==> config.mk <==
export PLATFORM = asap7
export DESIGN_NAME = uart_rx_fifo
export DESIGN_NICKNAME = d
export VERILOG_FILES = /design/src/rtl/uart_rx_fifo.sv
export SDC_FILE = /design/constraint.sdc
export NUM_CORES = 1
export LEC_CHECK = 0
export BUFFER_PORTS_ARGS = -buffer_cell BUFx3_ASAP7_75t_R
export CORE_MARGIN = 1.5
export CORE_UTILIZATION = 25
export CORNER = TC
export DETAILED_ROUTE_END_ITERATION = 12
export SLEW_MARGIN = 20
export SYNTH_ARGS = -nofsm -noshare
export SYNTH_HDL_FRONTEND = slang
export SYNTH_SLANG_ARGS = --single-unit
==> constraint.sdc <==
# times in ps, capacitances in fF
create_clock -name clk -period 560 [get_ports clk]
set_clock_uncertainty 5 [all_clocks]
set_input_delay 28 -clock clk [delete_from_list [all_inputs] [get_ports clk]]
set_output_delay 28 -clock clk [all_outputs]
set_load 0.5 [all_outputs]
==> src/rtl/uart_rx_fifo.sv <==
`default_nettype none
// ============================================================================
// Module      : uart_rx_fifo
// Description : Receive-side FWFT buffer behind the Uart8 receiver. Captures
//               one byte per rxDone rising edge, tags it with rxErr, and
//               presents the head entry through a valid/ready handshake.
//               Optional build macro RX_FIFO_DROP_ERR_EN discards bytes
//               received with rxErr=1 and ties outErr low.
// Revision    : 1.0 - initial release
// ============================================================================
module uart_rx_fifo #(
    parameter int DEPTH_LOG2 = 4
) (
    input  logic                  clk,
    input  logic                  reset,
    input  logic                  rxDone,
    input  logic                  rxErr,
    input  logic [7:0]            rxByte,
    output logic                  outValid,
    input  logic                  outReady,
    output logic [7:0]            outByte,
    output logic                  outErr,
    output logic [DEPTH_LOG2:0]   count,
    output logic                  full,
    output logic                  empty,
    output logic                  overflow,
    input  logic                  clearOverflow
);

    localparam int c_DEPTH_N = 1 << DEPTH_LOG2;
    localparam logic [DEPTH_LOG2:0] c_DEPTH = {1'b1, {DEPTH_LOG2{1'b0}}};

`ifdef RX_FIFO_DROP_ERR_EN
    localparam int c_ENTRY_W = 8;
`else
    localparam int c_ENTRY_W = 9;
`endif

    logic [c_ENTRY_W-1:0]  r_mem_q [0:c_DEPTH_N-1];
    logic [DEPTH_LOG2-1:0] r_wr_ptr_q, w_wr_ptr_d;
    logic [DEPTH_LOG2-1:0] r_rd_ptr_q, w_rd_ptr_d;
    logic [DEPTH_LOG2:0]   r_count_q,  w_count_d;
    logic                  r_overflow_q, w_overflow_d;
    logic                  r_rx_done_prev_q;

    logic                  w_push_req;
    logic                  w_store_req;
    logic                  w_push_ok;
    logic                  w_drop;
    logic                  w_pop;
    logic [c_ENTRY_W-1:0]  w_entry;
    logic [c_ENTRY_W-1:0]  w_head;

    // Rising edge of rxDone; prev resets high so a level held through reset is ignored
    assign w_push_req = rxDone & ~r_rx_done_prev_q;

`ifdef RX_FIFO_DROP_ERR_EN
    assign w_store_req = w_push_req & ~rxErr;
    assign w_entry     = rxByte;
    assign outByte     = w_head;
    assign outErr      = 1'b0;
`else
    assign w_store_req = w_push_req;
    assign w_entry     = {rxErr, rxByte};
    assign outByte     = w_head[7:0];
    assign outErr      = w_head[8];
`endif

    // Status flags come from the stored count only, never from outReady
    assign outValid = (r_count_q != '0);
    assign empty    = (r_count_q == '0);
    assign full     = (r_count_q == c_DEPTH);
    assign count    = r_count_q;
    assign overflow = r_overflow_q;

    // A pop frees a slot in the same cycle, so a full FIFO can still accept a push
    assign w_pop     = outValid & outReady;
    assign w_push_ok = w_store_req & (~full | w_pop);
    assign w_drop    = w_store_req & full & ~w_pop;
    assign w_head    = r_mem_q[r_rd_ptr_q];

    // Next-state for pointers, occupancy and the sticky overflow flag
    always_comb begin
        w_wr_ptr_d   = r_wr_ptr_q;
        w_rd_ptr_d   = r_rd_ptr_q;
        w_count_d    = r_count_q;
        w_overflow_d = (r_overflow_q & ~clearOverflow) | w_drop;
        if (w_push_ok) begin
            w_wr_ptr_d = r_wr_ptr_q + 1'b1;
        end
        if (w_pop) begin
            w_rd_ptr_d = r_rd_ptr_q + 1'b1;
        end
        case ({w_push_ok, w_pop})
            2'b10:   w_count_d = r_count_q + 1'b1;
            2'b01:   w_count_d = r_count_q - 1'b1;
            default: w_count_d = r_count_q;
        endcase
    end

    // Control state registers; reset overrides any concurrent push or pop
    always_ff @(posedge clk) begin
        if (reset) begin
            r_wr_ptr_q       <= '0;
            r_rd_ptr_q       <= '0;
            r_count_q        <= '0;
            r_overflow_q     <= 1'b0;
            r_rx_done_prev_q <= 1'b1;
        end else begin
            r_wr_ptr_q       <= w_wr_ptr_d;
            r_rd_ptr_q       <= w_rd_ptr_d;
            r_count_q        <= w_count_d;
            r_overflow_q     <= w_overflow_d;
            r_rx_done_prev_q <= rxDone;
        end
    end

    // Storage array; contents need no reset since the pointers define validity
    always_ff @(posedge clk) begin
        if (!reset && w_push_ok) begin
            r_mem_q[r_wr_ptr_q] <= w_entry;
        end
    end

endmodule
`default_nettype wire

======== Word level (Yosys, flattened, before mapping) ========
Memories as Yosys holds them, arrays and structs flattened. A register that Yosys moved wholly into a read port is not among the register bits.
Cells that the tools add are included.
operators by class
  add/sub/neg operators ................... 4
  equal/unequal tests ..................... 3
  muxes and demuxes ....................... 5
  bitwise gates (word level) .............. 12
  reduce and logical (&&, ||, !) cells .... 5
operators with widths
  kind                   count
  $pmux W5 S2            1
  $add A4 B1 Y4 const B  2
  $mux W4                2
  $and A1 B1 Y1          6
  $add A5 B1 Y5 const B  1
  $eq A5 B5 Y1 const B   1
  $logic_not A5 Y1       1
  $reduce_bool A5 Y1     1
  $sub A5 B1 Y5 const B  1
  $not A1 Y1             4
  $eq A2 B1 Y1 const B   1
  $eq A2 B2 Y1 const B   1
  $mux W1                2
  $or A1 B1 Y1           2
  $reduce_bool A2 Y1     1
  $logic_and A1 B1 Y1    1
  $logic_not A1 Y1       1
word-level totals
  register bits after elaboration ......... 15
  RAM bits ................................ 144
  input bits .............................. 14
  output and inout port bits .............. 18
  memories kept ........................... 1
memories
  name     words  bits a word  rd ports  clocked after memory_dff  write ports  line  text
  r_mem_q  16     9            1         1                         1            39    logic [c_ENTRY_W-1:0] r_mem_q [0:c_DEPTH_N-1];

======== Longest topological paths before layout ========
Gate-level depths: netlist (run 1).
  depth in word-level cells ............... 7
  depth in mapped cells ................... 11
  depth with buffers taken out ............ 11

======== Least setup slack after synthesis (run 1) ========
No wires, ideal clock.
  kind .................................... register -> register
  from .................................... register r_count_q[2], in the netlist count[2]
  to ...................................... register r_count_q[3], in the netlist count[3]
  library setup time ...................... 21.1 ps
  arrival time ............................ 325.1 ps
  data required time ...................... 533.9 ps
  slack ................................... 208.8 ps
  stages on the path, launching flop included .. 11
  path buffers ............................ 0
  path through ............................ DFFHQNx1 AND5x1 OR2x2 NOR2x1 FAx1 INVx1 FAx1 INVx1 OR3x1 AO21x1 AOI21x1
between the ends
  longest elaborated chain between the ends .. 6
  elaborated cells between the ends (all ways) .. 12
  classes of those cells .................. add/sub: 2; eq/ne: 3; mux: 1; bitwise: 4; reduce/logical: 2
RTL lines
  item                                                       line    text
  start, declared                                            42      logic [DEPTH_LOG2:0] r_count_q, w_count_d;
  start signal, assigned                                     112     r_count_q <= w_count_d;
  $reduce_bool A5 Y1 / $eq A5 B5 Y1 (equally long branches)  70, 72
  $and A1 B1 Y1 / $not A1 Y1 (equally long branches)         77, 78
  $or A1 B1 Y1                                               78      assign w_push_ok = w_store_req & (~full | w_pop);
  $and A1 B1 Y1                                              78
  $eq A2 B1 Y1 / $eq A2 B2 Y1 (equally long branches)        94      case ({w_push_ok, w_pop})
  $pmux W5 S2 / $reduce_bool A2 Y1 (equally long branches)   --
Several ways; a longest one is shown, not always the timed one.
A chain may end at the register's enable or synchronous reset.

==> reports/results.ini, run 1 <==
[synthesis]
synth.avg_cell_area_sq_um=0.124
yosysSeqAreaShare_pct=42.0
ys_seq_elements=163
synth_cell_types=29
synthCells=910
synth_fp_nets=926
yosysWarnings=1
syn-cell-area_sq_um=113

[die]
initial_core_util_pct=25.3
boundaryPins=32
core_sq_um=447
dieArea_sq_um=589
fp-row-count=78
die_y_um=24.3
die_w_um=24.3

[layout]
nFillCells=1932
layout-drive-gt1-share_pct=23.1
final_area_sq_um=125
seq_area_sq_um=47.6
area_growth_pct=10.3
antennaDiodeCount=0
finalNetCount=942
multi_input_comb_area_sq_um=55.5

[min_path]
holdCritPathClass=in -> reg

[run]
drv_cap=0

[critical_path]
worst_ep_required_time_ps=527
slowest_stage=DFFHQNx3
critPathLaunchType=register
cp-end-kind=output pin
cp_max_fo=69
max_stage_delay_ps=81
cp.arrival_ps=447
crit_top_cell=BUFx3
worstPathCellList=BUFx3 -> OA211x2 -> OR3x1 -> AND3x1 -> AO21x1 -> BUFx3
path_class=reg -> out

[power]
ir_drop_uv=4400
power_density_mw_per_mm2=8860
p_leak_nw=117

[global_route]
grt_first_pass_wirelength_mm=3.82
grt.total_usage_pct=5.16
first_global_vias=6886
grt_max_degree=70
grt_overflow_total=0

[sta]
layout_min_cycle_time_ps=480
finalHoldViolations=0
hold_slack_ps=6.85
max_freq_ghz=2.08
fin_crit_sh_pct=85.7
rsz0062_at_grt=no
setup_viol=0
relSlewSlack_pct=24.3
worstMarginPinSlew_ps=242
setup_tns_ps=0
drv_slew=0
setup_ws_ps=80.1

[clock_tree]
clock-root-buffer=BUFx4
clk_pin_slew_ps=19
cts_tree=built
cts_setup_buffers=0
cts-buffers-inserted=17
cts.htree.levels=4
clock_sinks=163
postCtsResizedCells=0
clk_latency_ps=87
clk_path_buf_depth=2
cts_hold_buffers=34

[placed_design]
gp_congestion=0.539
pre_cts_slack_ps=184
place_area_sq_um=115
dp_hpwl_mm=1.60
numPortBuffers=31

[detailed_routing]
drc_errors=0
firstDrtPassIters=4
drt-initial-drc-count=165
drtAntennaViolNets=0
vias_per_cell=7.24
finalWirelength_mm=2.54
vias=7928
wl_per_cell_um=2.32

[outcome]
outcome=complete, no violations

synth_stat cells (all sizes together):
cell	instances	share of area, %
DFFHQN	163	42
OA21	21	1.9
OAI21	20	2.1
FA	2	0.36
OAI22	1	0.13
XOR2	1	0.14
INV	92	3.6
NAND2	98	7.6
XNOR2	4	0.57
OA211	66	6.8
AND2	8	0.62
BUF	79	5.3
OR2	5	0.39
AO21	153	12
AND4	54	4.9
AND5	1	0.10
OR3	25	1.9
AOI211	1	0.15
AND3	30	2.3
AOI21	2	0.21
OR4	4	0.36
OR5	1	0.10
NOR2	74	5.7
NAND3	5	0.83
per-layer routing:
| metal | track usage, % | vias to the layer above | wire length (um) |
|---|---|---|---|
| M1 | - | 3111 | - |
| M2 | 13.0 | 4413 | 1150 |
| M3 | 9.66 | 370 | 1170 |
| M4 | 1.74 | 34 | 204 |
| M5 | 0.735 | 0 | 28 |
| M6 | 0 | 0 | 0 |
| M7 | 0 | - | 0 |
where the power goes:
part           switching, mW  internal, mW
Clock                  0.155         0.198
Sequential            0.0191         0.381
Combinational          0.171         0.180
metrics by stage:
stage               power, mW  instances  utilization, %
floorplan               0.686        910               -
global placement        0.759       1027            25.8
detailed placement      0.760       1027            25.8
CTS                      1.11       1093            27.9
global route             1.14       1095            27.9
finish                   1.10       1095            27.9
cells in the final DEF (no fill, tap or decap), types with 5 or more instances in the layout:
cell type,n
AND3x1,30
BUFx10,17
OAI21x1,20
AND2x2,8
OR3x1,25
DFFHQNx1,161
AND4x1,54
BUFx3,40
NOR2x1,74
NAND2x1,97
OR2x2,5
INVx1,92
AO21x1,153
OA211x2,66
BUFx2,36
OA21x2,21
state kept, by name (all words and copies together) (netlist names), named ones only:
register	flops
r_mem_q	144
count	5
r_rd_ptr_q	4
r_wr_ptr_q	4
overflow	1
r_rx_done_prev_q	1
worst paths after layout:
path	start	to	slack [ps]	depth (start not counted)
max	register	outByte[0]	80	6
max reg2reg	count[2]	count[3]	176	11
min reg2reg	r_mem_q[5][5]	r_mem_q[5][5]	46	1
min	outReady	count[4]	7	5
logic make-up (layout without fill, tap and decap cells):
| group | count (synthesis) | in the layout | share of synthesized area, % |
|---|---|---|---|
| XOR/XNOR | 5 | 5 | 0.709 |
| AO/OA/AOI/OAI | 264 | 264 | 23.1 |
| adder cells (fa/ha/maj) | 2 | 2 | 0.361 |
| AND/OR/NAND/NOR | 305 | 305 | 24.9 |
| flip-flops | 163 | 163 | 42.0 |
| buffers and inverters | 171 | 200 | 8.90 |
critical path, delay by kind of cell (launching register included):
| kind | cells | cell delay (ps) |
|---|---|---|
| compound gates | 2 | 98 |
| flops | 1 | 81 |
| buf+inv | 2 | 90 |
| simple gates | 2 | 48 |
area by class of cell:
type,count,area share (%)
clock buffer,21,3.92
clock inverter,11,1.63
inverter,92,3.23
multi-input combinational,576,44.5
sequential,163,38.2
tap,156,3.65
timing repair buffer,76,4.91
Power figures use the tool's default switching activity.
==> run 2, diff against run 1 <==
Settings changed: CORE_UTILIZATION 25 to 40.
==> run 2 against run 1 <==
Non-clock buffer count is 4 higher. Worst hold slack got worse by 2.1 ps. Die area fell by 33%. Power shrank 0.72%. Sequential cell count stayed put. Core utilization grew 17 points. Critical path depth stayed put. Setup slack improved by 22 ps. Count of clock-buffer cells in the layout shrank 1. Wire length fell by 0.86%. Largest cell class unchanged.
==> reports/results.ini, run 2 (same netlist as run 1, synthesis figures left out) <==
[power]
p_leak_nw=117
ir_drop_uv=2380
power_density_mw_per_mm2=8850

[placed_design]
dp.cells=996
dp_hpwl_mm=1.52
gp_congestion=0.543
pre_cts_slack_ps=170
numPortBuffers=31

[clock_tree]
postCtsResizedCells=0
clk_latency_ps=86
clk_path_buf_depth=2
cts.htree.levels=4
clock_sinks=163
clk_pin_slew_ps=19
cts_setup_buffers=0
cts-buffers-inserted=17
clock-root-buffer=BUFx4
cts_tree=built

[detailed_routing]
wl_per_cell_um=2.37
vias_per_cell=7.41
drc_errors=0
finalWirelength_mm=2.52
dr_wl_m4_um=167
firstDrtPassIters=4
highest_layer=M5
vias=7892
drt-initial-drc-count=237
wl_m2_mm=1.04
dr_wl_m3_mm=1.26
drtAntennaViolNets=0

[critical_path]
worst_ep_required_time_ps=527
crit_buf_inv=2
cp-end-kind=output pin
critPathTopFamily=compound AO/OA/AOI/OAI gates
cp.arrival_ps=425
reg2reg_depth=5
timing.rr.start=count[2]
max_stage_delay_ps=74
cp_max_fo=60
path_class=reg -> out
slowest_stage=DFFHQNx3
r2r-end=r_mem_q[5][4]
r2r_slack_ps=160
critPathLaunchType=register
crit_top_cell=BUFx3
worstPathCellList=BUFx3 -> OA211x2 -> OR3x1 -> AND3x1 -> AO21x1 -> BUFx3

[outcome]
outcome=complete, no violations

[global_route]
grt_overflow_total=0
grt_first_pass_wirelength_mm=3.81
first_global_vias=6956
grt.total_usage_pct=7.84
grt_max_degree=63

[sta]
setup_ws_ps=102
setup_tns_ps=0
setup_viol=0
max_freq_ghz=2.18
drv_slew=0
fin_crit_sh_pct=81.8
layout_min_cycle_time_ps=458
finalHoldViolations=0
worstMarginPinSlew_ps=214
hold_slack_ps=4.79
relSlewSlack_pct=33.0
rsz0062_at_grt=no

[min_path]
hold_start=rxErr
whs_endpoint=r_mem_q[2][8]
whs_path_depth=3
holdCritPathClass=in -> reg

[layout]
area_growth_pct=9.58
layout_common_cells=161 x DFFHQNx1, 153 x AO21x1, 97 x NAND2x1
finalNetCount=946
antennaDiodeCount=0
nFillCells=1404
largest-register=r_mem_q
layout-drive-gt1-share_pct=23.4
final_common_cell=DFFHQNx1
largest_reg_flops=144
final_cells=1065

[die]
core_sq_um=277
initial_core_util_pct=40.9
dieArea_sq_um=392
die_w_um=19.8
die_y_um=19.8
fp-row-count=61
boundaryPins=32

[run]
drv_cap=0

==> run 2: cell types whose count changed in the layout (fill, tap and decap cells not counted) <==
cell          delta
CKINVDCx6p67     +2
INVx5            +1
INVx6            +1
INVx8            +2
BUFx2            +1
CKINVDCx5p33     -3
BUFx3            +3
INVx3            -2
BUFx10           -1
==> run 2: area by class of cell <==
type                       count  area [sq um]  share of cell area (%)
clock buffer                  20          4.68                    3.78
clock inverter                12          2.13                    1.72
inverter                      92          4.02                    3.25
multi-input combinational    576          55.5                    44.8
sequential                   163          47.6                    38.4
tap                          122          3.56                    2.87
timing repair buffer          80          6.46                    5.21
==> run 2: per-layer routing <==
metal	track usage, %	up-vias
M4	1.41	45
M5	1.64	0
M2	18.5	4370
M3	16.4	358
M1	-	3119
M7	0	-
M6	0	0
==> run 2: power breakdown <==
group          switching (mW)  total (mW)  internal (mW)
clock                   0.160       0.354          0.195
sequential             0.0180       0.399          0.381
combinational           0.163       0.344          0.180
==> run 2: timing repair <==
action / 4_1_cts / 5_1_grt
hold buffers: 37 / 0
setup endpoints to repair: 0 / 0
hold endpoints to repair: 149 / 0
==> run 2: worst max path at each step <==
stage	endpoint	slack (ps)	cells past startpoint
after detailed placement	r_mem_q[1][0]	170	5
after global routing	outByte[2]	92	6
after CTS	outByte[2]	115	7
final	outByte[2]	102	6
after global placement	r_mem_q[1][7]	175	5
after floorplan	count[3]	209	10
==> run 2: through the flow <==
step / total power [mW] / area, sq um / util, %
2_1_floorplan: 0.686 / 113 / -
3_3_place_gp: 0.752 / 114 / 41.4
3_5_place_dp: 0.751 / 114 / 41.4
4_1_cts: 1.10 / 124 / 44.8
5_1_grt: 1.13 / 124 / 44.8
6_report: 1.10 / 124 / 44.8
==> run 2: worst min-delay path, stage by stage <==
cell and delay (ps):
BUFx2 15, BUFx3 27, AO21x1 31
